--- config.mk ---
export PLATFORM = asap7
export DESIGN_NAME = transfer_tx
export DESIGN_NICKNAME = d
export VERILOG_FILES = /design/src/rtl/transfer_pkg.sv /design/src/rtl/transfer_pacer.sv /design/src/rtl/transfer_tx.sv
export SDC_FILE = /design/constraint.sdc
export NUM_CORES = 1
export LEC_CHECK = 0
export BUFFER_PORTS_ARGS = -buffer_cell BUFx2_ASAP7_75t_R
export CAP_MARGIN = 20
export CORE_MARGIN = 1.2
export CORE_UTILIZATION = 56
export CORNER = TC
export CTS_BUF_LIST = BUFx4_ASAP7_75t_R BUFx8_ASAP7_75t_R
export CTS_CLUSTER_SIZE = 24
export DETAILED_ROUTE_END_ITERATION = 8
export GPL_ROUTABILITY_DRIVEN = 0
export HOLD_SLACK_MARGIN = 3.0
export PLACE_DENSITY = 0.84
export SYNTH_ARGS = -nofsm -noshare
export SYNTH_HDL_FRONTEND = slang
export SYNTH_HIERARCHICAL = 1
export SYNTH_MINIMUM_KEEP_SIZE = 0
export SYNTH_SLANG_ARGS = --single-unit
--- constraint.sdc ---
# times in ps, capacitances in fF
create_clock -name tick_in -period 300 [get_ports tick_in]
set_input_delay 15 -clock tick_in [delete_from_list [all_inputs] [get_ports tick_in]]
set_output_delay 15 -clock tick_in [all_outputs]
set_load 1 [all_outputs]
--- src/rtl/transfer_pkg.sv ---
`default_nettype none
// ============================================================================
//  Module   : transfer_pkg
//  Purpose  : Shared packet layout, state encoding and helpers for the
//             key-value transfer link (transmit and receive sides).
//  Revision : 1.0
// ============================================================================
package transfer_pkg;

   // Packet geometry: three big-endian 32-bit fields, 12 bytes total.
   localparam int unsigned PKT_BYTES = 12;
   localparam int unsigned PKT_W     = PKT_BYTES * 8;

   // Byte offset of each field inside the packet.
   localparam int unsigned OFF_FROM  = 0;
   localparam int unsigned OFF_TO    = 4;
   localparam int unsigned OFF_AMT   = 8;

   // Byte value carried by preamble toggles (discarded by the receiver).
   localparam logic [7:0]  PRE_BYTE  = 8'h00;

   // Transmitter sequencing states.
   typedef enum logic [1:0] {
      ST_PRE  = 2'd0,
      ST_IDLE = 2'd1,
      ST_SEND = 2'd2
   } state_e;

   // Lays the three fields out so that byte 0 sits in the top 8 bits.
   function automatic logic [PKT_W-1:0] pack_pkt(
      input logic [31:0] from_key,
      input logic [31:0] to_key,
      input logic [31:0] amount
   );
      logic [PKT_W-1:0] pkt;
      pkt = '0;
      pkt[PKT_W-1-OFF_FROM*8 -: 32] = from_key;
      pkt[PKT_W-1-OFF_TO*8   -: 32] = to_key;
      pkt[PKT_W-1-OFF_AMT*8  -: 32] = amount;
      return pkt;
   endfunction

endpackage
`default_nettype wire

--- src/rtl/transfer_pacer.sv ---
`default_nettype none
// ============================================================================
//  Module   : transfer_pacer
//  Purpose  : Byte-gap counter. Counts cycles since the last strobe toggle
//             and saturates once BYTE_GAP-1 is reached, flagging gap_ok_o.
//  Revision : 1.0
// ============================================================================
module transfer_pacer #(
   parameter int unsigned BYTE_GAP = 4
) (
   input  logic tick_in,
   input  logic rst_n,
   input  logic fire_i,
   output logic gap_ok_o
);

   localparam logic [7:0] GAP_LAST = 8'(BYTE_GAP - 1);

   logic [7:0] cnt_q;
   logic [7:0] cnt_d;

   // Counter stops at GAP_LAST, so equality is enough to mean "elapsed".
   assign gap_ok_o = (cnt_q == GAP_LAST);

   // Restart on every toggle, otherwise count up until saturated.
   always_comb begin
      cnt_d = cnt_q;
      if (fire_i) begin
         cnt_d = 8'd0;
      end else if (!gap_ok_o) begin
         cnt_d = cnt_q + 8'd1;
      end
   end

   // Counter register.
   always_ff @(posedge tick_in or negedge rst_n) begin
      if (!rst_n) begin
         cnt_q <= 8'd0;
      end else begin
         cnt_q <= cnt_d;
      end
   end

endmodule
`default_nettype wire

--- src/rtl/transfer_tx.sv ---
`default_nettype none
// ============================================================================
//  Module   : transfer_tx
//  Purpose  : Transfer-request serializer. Sends a preamble after reset,
//             then emits each accepted request as a 12-byte packet on the
//             byte/toggle-strobe link with a fixed minimum byte spacing.
//  Revision : 1.0
// ============================================================================
module transfer_tx #(
   parameter int unsigned BYTE_GAP = 4,
   parameter int unsigned PREAMBLE = 2
) (
   input  logic        tick_in,
   input  logic        rst_n,
   input  logic        req_valid,
   output logic        req_ready,
   input  logic [31:0] from_key,
   input  logic [31:0] to_key,
   input  logic [31:0] amount,
   output logic [7:0]  byte_out,
   output logic        newbyt,
   output logic        busy,
   output logic [15:0] pkt_count
);
   import transfer_pkg::*;

   localparam logic [3:0] LAST_BYTE = 4'(PKT_BYTES - 1);
   localparam logic [3:0] LAST_PRE  = 4'(PREAMBLE - 1);
   localparam bit         HAS_PRE   = (PREAMBLE != 0);

   state_e           state_q, state_d;
   logic             pend_full_q, pend_full_d;
   logic [PKT_W-1:0] pend_q, pend_d;
   logic [PKT_W-1:0] shift_q, shift_d;
   logic [3:0]       bcnt_q, bcnt_d;
   logic [3:0]       pcnt_q, pcnt_d;
   logic [7:0]       byte_q, byte_d;
   logic             tog_q, tog_d;
   logic [15:0]      pkt_q, pkt_d;
   logic             fire;
   logic             gap_ok;
   logic             accept;

   transfer_pacer #(
      .BYTE_GAP (BYTE_GAP)
   ) u_pacer (
      .tick_in  (tick_in),
      .rst_n    (rst_n),
      .fire_i   (fire),
      .gap_ok_o (gap_ok)
   );

   assign req_ready = !pend_full_q && (state_q != ST_PRE);
   assign accept    = req_valid && req_ready;
   assign byte_out  = byte_q;
   assign newbyt    = tog_q;
   assign pkt_count = pkt_q;
   assign busy      = (state_q == ST_PRE) || pend_full_q || (state_q == ST_SEND);

   // Next-state logic: request capture, preamble, packet load and byte emission.
   always_comb begin
      state_d     = state_q;
      pend_full_d = pend_full_q;
      pend_d      = pend_q;
      shift_d     = shift_q;
      bcnt_d      = bcnt_q;
      pcnt_d      = pcnt_q;
      byte_d      = byte_q;
      pkt_d       = pkt_q;
      fire        = 1'b0;

      // Capture never collides with a load: ready is low while pending is full.
      if (accept) begin
         pend_d      = pack_pkt(from_key, to_key, amount);
         pend_full_d = 1'b1;
      end

      case (state_q)
         ST_PRE: begin
            if (!HAS_PRE) begin
               state_d = ST_IDLE;
            end else if (gap_ok) begin
               fire   = 1'b1;
               byte_d = PRE_BYTE;
               pcnt_d = pcnt_q + 4'd1;
               if (pcnt_q == LAST_PRE) begin
                  state_d = ST_IDLE;
               end
            end
         end
         ST_IDLE: begin
            // Load and emit byte 0 on the same edge so an accepted request
            // with the gap already elapsed starts on the very next edge.
            if (pend_full_q && gap_ok) begin
               fire        = 1'b1;
               byte_d      = pend_q[PKT_W-1 -: 8];
               shift_d     = pend_q << 8;
               bcnt_d      = 4'd1;
               pend_full_d = 1'b0;
               state_d     = ST_SEND;
            end
         end
         ST_SEND: begin
            if (gap_ok) begin
               fire    = 1'b1;
               byte_d  = shift_q[PKT_W-1 -: 8];
               shift_d = shift_q << 8;
               if (bcnt_q == LAST_BYTE) begin
                  pkt_d  = pkt_q + 16'd1;
                  bcnt_d = 4'd0;
                  // Chain straight into the next packet to avoid an idle gap.
                  if (pend_full_q) begin
                     shift_d     = pend_q;
                     pend_full_d = 1'b0;
                  end else begin
                     shift_d = '0;
                     state_d = ST_IDLE;
                  end
               end else begin
                  bcnt_d = bcnt_q + 4'd1;
               end
            end
         end
         default: begin
            state_d = ST_PRE;
         end
      endcase

      tog_d = tog_q ^ fire;
   end

   // State and datapath registers; reset drops any partial or pending packet.
   always_ff @(posedge tick_in or negedge rst_n) begin
      if (!rst_n) begin
         state_q     <= ST_PRE;
         pend_full_q <= 1'b0;
         pend_q      <= '0;
         shift_q     <= '0;
         bcnt_q      <= 4'd0;
         pcnt_q      <= 4'd0;
         byte_q      <= PRE_BYTE;
         tog_q       <= 1'b0;
         pkt_q       <= 16'd0;
      end else begin
         state_q     <= state_d;
         pend_full_q <= pend_full_d;
         pend_q      <= pend_d;
         shift_q     <= shift_d;
         bcnt_q      <= bcnt_d;
         pcnt_q      <= pcnt_d;
         byte_q      <= byte_d;
         tog_q       <= tog_d;
         pkt_q       <= pkt_d;
      end
   end

endmodule
`default_nettype wire
==> results by stage <==
STA:
- After layout, the worst setup slack is -7.446 ps.
- The number of endpoints failing setup at the final stage is 79.
- The final-report max-slew violation count came to 0.
- The final critical path takes up 102.5% of the cycle.
- The maximum frequency from static timing analysis is approximately 3300 MHz.
- Setup repair after global routing could not meet its margin everywhere.
- The routed design could run at a clock period as short as approximately 310 ps.
- The clock skew is 9.697 ps.
- The tightest slew margin relative to the limit is 48.60%.
- The number of failing hold endpoints at the final stage is 0.
- For the pin with the worst max-slew slack, the measured transition is 164.5 ps.
- The worst hold slack across all endpoints is 7.477 ps.

Setup path:
- The endpoint identified for the worst register-to-register timing path is shift_q[69].
- The worst-case register-to-register setup slack is -7 ps.
- Tracing the worst setup path back leads to its startpoint at u_pacer/cnt_q[6].
- The worst setup path is launched from a flip-flop.
- At the worst endpoint, the arrival time is 402 ps.
- Measured in cells, the most critical reg-to-reg path has a length of 7.
- The category of the worst setup path capture point is a flip-flop.
- The maximum fanout count along the critical path is 21.
- The worst register-to-register path begins at u_pacer/cnt_q[6].
- In this run the worst setup path terminates at shift_q[69].
- The required arrival time at the worst endpoint is 394 ps.
- The type of the worst setup path is reg -> reg.

Detailed routing:
- The post-detailed-route via-to-cell ratio is 7.459.
- Summed over all nets, wire length on M3 after detailed routing comes to 2.755 mm.
- The wire length the detailed router placed on M2 is 1.424 mm.
- Summing over every cut layer, the via total after detailed routing is 16,238.
- The detailed-routed wire length on M4 is 684 µm.
- The number of iterations in the first detailed-routing pass is 4.
- The highest routing layer actually used is M5.
- The average wire per cell in the routed design is 2.346 µm.
- For this block, the routed nets add up to a little over 5 mm of wire.
- The antenna violation net count after detailed routing is 0.
- The count of unresolved DRC violations after routing is 0.
- The first routing iteration left 614 violations.

Hold path:
- The tightest min-delay check is of the in -> reg type.

Yosys:
- Counting instances in the post-synthesis netlist gives the leading cell types as 236 x DFFASRHQNx1_ASAP7_75t_R, 189 x NOR2x1_ASAP7_75t_R, 122 x INVx1_ASAP7_75t_R, 111 x AO21x1_ASAP7_75t_R, 92 x OR5x1_ASAP7_75t_R.
- The cell count after synthesis is 1,168.
- The area share of the largest cell type after synthesis is 50.06%.
- After synthesis the netlist holds a flip-flop and latch count of 236.
- In the post-synthesis netlist, the biggest area contributors are DFFASRHQNx1_ASAP7_75t_R 50%, NOR2x1_ASAP7_75t_R 9.3%, AO221x1_ASAP7_75t_R 7.1%, OR5x1_ASAP7_75t_R 6.0%, OAI21x1_ASAP7_75t_R 5.9%.
- In this run the cell area of the synthesized design comes to 178.7 µm².
- The biggest area contributor in the post-synthesis netlist is DFFASRHQNx1_ASAP7_75t_R.
- The most common cell in the synthesized netlist is DFFASRHQNx1_ASAP7_75t_R.
- The synthesized area per cell is 0.1530 µm².
- Summing the sequential cell areas from Yosys gives roughly 50% of the chip area.
- Counting flops with an async set or reset pin after synthesis yields a share of 100.0%.
- The leading register cell type out of synthesis is DFFASRHQNx1_ASAP7_75t_R.
- In this run, distinct cell masters in the synthesized netlist total 34.
- Yosys printed 33 warnings.

Die:
- The floorplan has 65 rows.
- The die covers 410.6 µm².
- For this configuration, the core starts out at a cell density of 57.14%.
- The die width is 20.26 µm.
- The area of the core is 312.7 µm².
- For this design the top-level I/O count stands at 126.
- The floorplan step set the die height to 20.26 µm.

Global route:
- The first global-routing pass estimated 7.149 mm of wire.
- The number of global-route vias before repair is 13,998.
- The remaining global-route overflow is 0.
- The aggregate global-route resource usage is 13.22%.
- Entering global routing, the biggest net connects 90 pins.

Layout:
- Cells fill 79.33% of the core in the end.
- Compared with the post-synthesis result, the final layout area differs by 38.84%.
- The finished layout holds 2,177 standard cells, fillers aside.
- The area used by multi-input combinational logic is 76.12 µm².
- For this run, the post-layout net count is 2,125.
- The final antenna diode count is 0.
- The post-route netlist has between 30% and 40% of its cells at a drive strength greater than 1.
- The sequential cells in the finished layout cover a total of between 80 and 90 µm².
- The filler cell count is 1,128.

Clock tree:
- For the worst-skew pair, the clock arrives at the later sink with an insertion delay of 105 ps.
- The clock tree from TritonCTS is built.
- The deepest clock path buffer count is 3.
- For this design, the sink count on the clock tree is 236.
- The clock-pin slew of the registers on the worst-case setup and hold paths is 16 ps.
- The deepest level of the CTS H-tree is 1.
- In this run the clock root is driven by a BUFx4_ASAP7_75t_R.
- The number of clock buffers added by TritonCTS is 28.

Place:
- Once detailed placement completed, the half-perimeter wirelength came to 2.620 mm.
- The number of placed instances with taps included is 1,624.
- In this run the tool buffered the top-level ports with 125 buffer cells.

Job:
- Across the run, the number of max-cap violations was 0.

Power:
- For this design the static power due to leakage is 185.2 nW.
- Dividing total power by cell area gives a power density of approximately 18,000 nW/µm².
- The worst-case vdd ir drop is around 8700 µV.

Outcome:
- The flow ran to the end, but the final reports show violations.
- The checks that failed: negative setup slack.
-- per-layer routing --
metal  track usage [%]  vias to the layer above
M1                   -                     5635
M2               28.65                     8677
M3               29.33                     1718
M4               2.699                      208
M5               3.521                        0
M6                   0                        0
M7                   0                        -
-- through the flow --
step           cell area, µm²  power (mW)  TNS (ps)  setup WS [ps]
2_1_floorplan           189.8       3.021    -285.4         -12.03
3_3_place_gp            202.6       3.292    -610.7         -10.09
3_5_place_dp            202.6       3.326    -934.8         -13.68
4_1_cts                 236.0       4.214    -1.321         -1.072
5_1_grt                 248.1       4.473    -506.4         -10.25
6_report                248.1       4.372    -282.1         -7.446
-- repair_timing --
item | CTS | global route
setup endpoints to repair | 110 | 127
gates cloned | 3 | 2
hold endpoints to repair | 332 | 55
pin swaps | 4 | 15
hold buffers | 338 | 148
setup buffers | 5 | 6
-- worst max-delay path: stages, from the launching register on --
cell                     delay (ps)
DFFASRHQNx1_ASAP7_75t_R          63
AND5x2_ASAP7_75t_R               46
AND3x4_ASAP7_75t_R               33
INVx3_ASAP7_75t_R                11
OR3x2_ASAP7_75t_R                45
AND2x4_ASAP7_75t_R               33
BUFx6f_ASAP7_75t_R               28
AO221x1_ASAP7_75t_R              34
-- kinds of logic (layout without fill, tap and decap cells) --
family,after synthesis,count (layout),share of synthesized area (%)
AOI/OAI and AO/OA,323,323,20.90
xor gates and xnor gates,19,19,1.730
and+or+nand+nor,357,360,19.38
DFF,236,236,50.06
buffers and inverters,231,873,7.881
other,2,236,0.04895
-- cell type report --
class | count | share of cell area (%)
sequential | 236 | 36.06
multi-input combinational | 702 | 30.68
timing repair buffer | 698 | 22.31
tie | 236 | 4.161
clock buffer | 46 | 2.891
inverter | 124 | 2.239
tap | 130 | 1.528
clock inverter | 5 | 0.1293
-- flip-flops by register name (all words and copies together) (netlist names) --
signal / count
pend_q: 96
shift_q: 96
pkt_count: 16
byte_out: 8
u_pacer/cnt_q: 8
bcnt_q: 4
pcnt_q: 4
state_q: 2
newbyt: 1
pend_full_q: 1
-- worst min path at each step --
stage | from | to | slack [ps] | cells past startpoint
floorplan | rst_n | bcnt_q[0] | -6 | 0
global placement | rst_n | pend_q[68] | 26 | 1
detailed placement | rst_n | pend_q[68] | 25 | 1
CTS | to_key[12] | pend_q[44] | -35 | 4
global route | amount[24] | pend_q[24] | 4 | 6
finish | amount[24] | pend_q[24] | 7 | 6
-- power by group --
group	total [mW]	leakage (nW)	internal [mW]	switching, mW
clock network	0.794	9.86	0.454	0.340
logic	1.83	138	0.860	0.974
registers	1.74	37.3	1.32	0.420
total	4.37	185	2.64	1.73
-- layout by cell type (no fill, tap or decap), types with 7 or more instances in the layout --
master and instances:
BUFx3_ASAP7_75t_R 52, TIEHIx1_ASAP7_75t_R 236, AO221x1_ASAP7_75t_R 87, BUFx8_ASAP7_75t_R 35, OA21x2_ASAP7_75t_R 7, DFFASRHQNx1_ASAP7_75t_R 236
AND3x1_ASAP7_75t_R 9, INVx1_ASAP7_75t_R 119, AND4x1_ASAP7_75t_R 7, NAND2x1_ASAP7_75t_R 8, OR3x1_ASAP7_75t_R 13, OR5x1_ASAP7_75t_R 92
BUFx2_ASAP7_75t_R 609, XNOR2x2_ASAP7_75t_R 13, BUFx6f_ASAP7_75t_R 28, OAI21x1_ASAP7_75t_R 91, AO21x1_ASAP7_75t_R 111, NOR2x1_ASAP7_75t_R 189
OR4x1_ASAP7_75t_R 11, OAI22x1_ASAP7_75t_R 16, AND2x2_ASAP7_75t_R 12, BUFx4_ASAP7_75t_R 12
No activity file was read; power rests on OpenSTA's default activity.
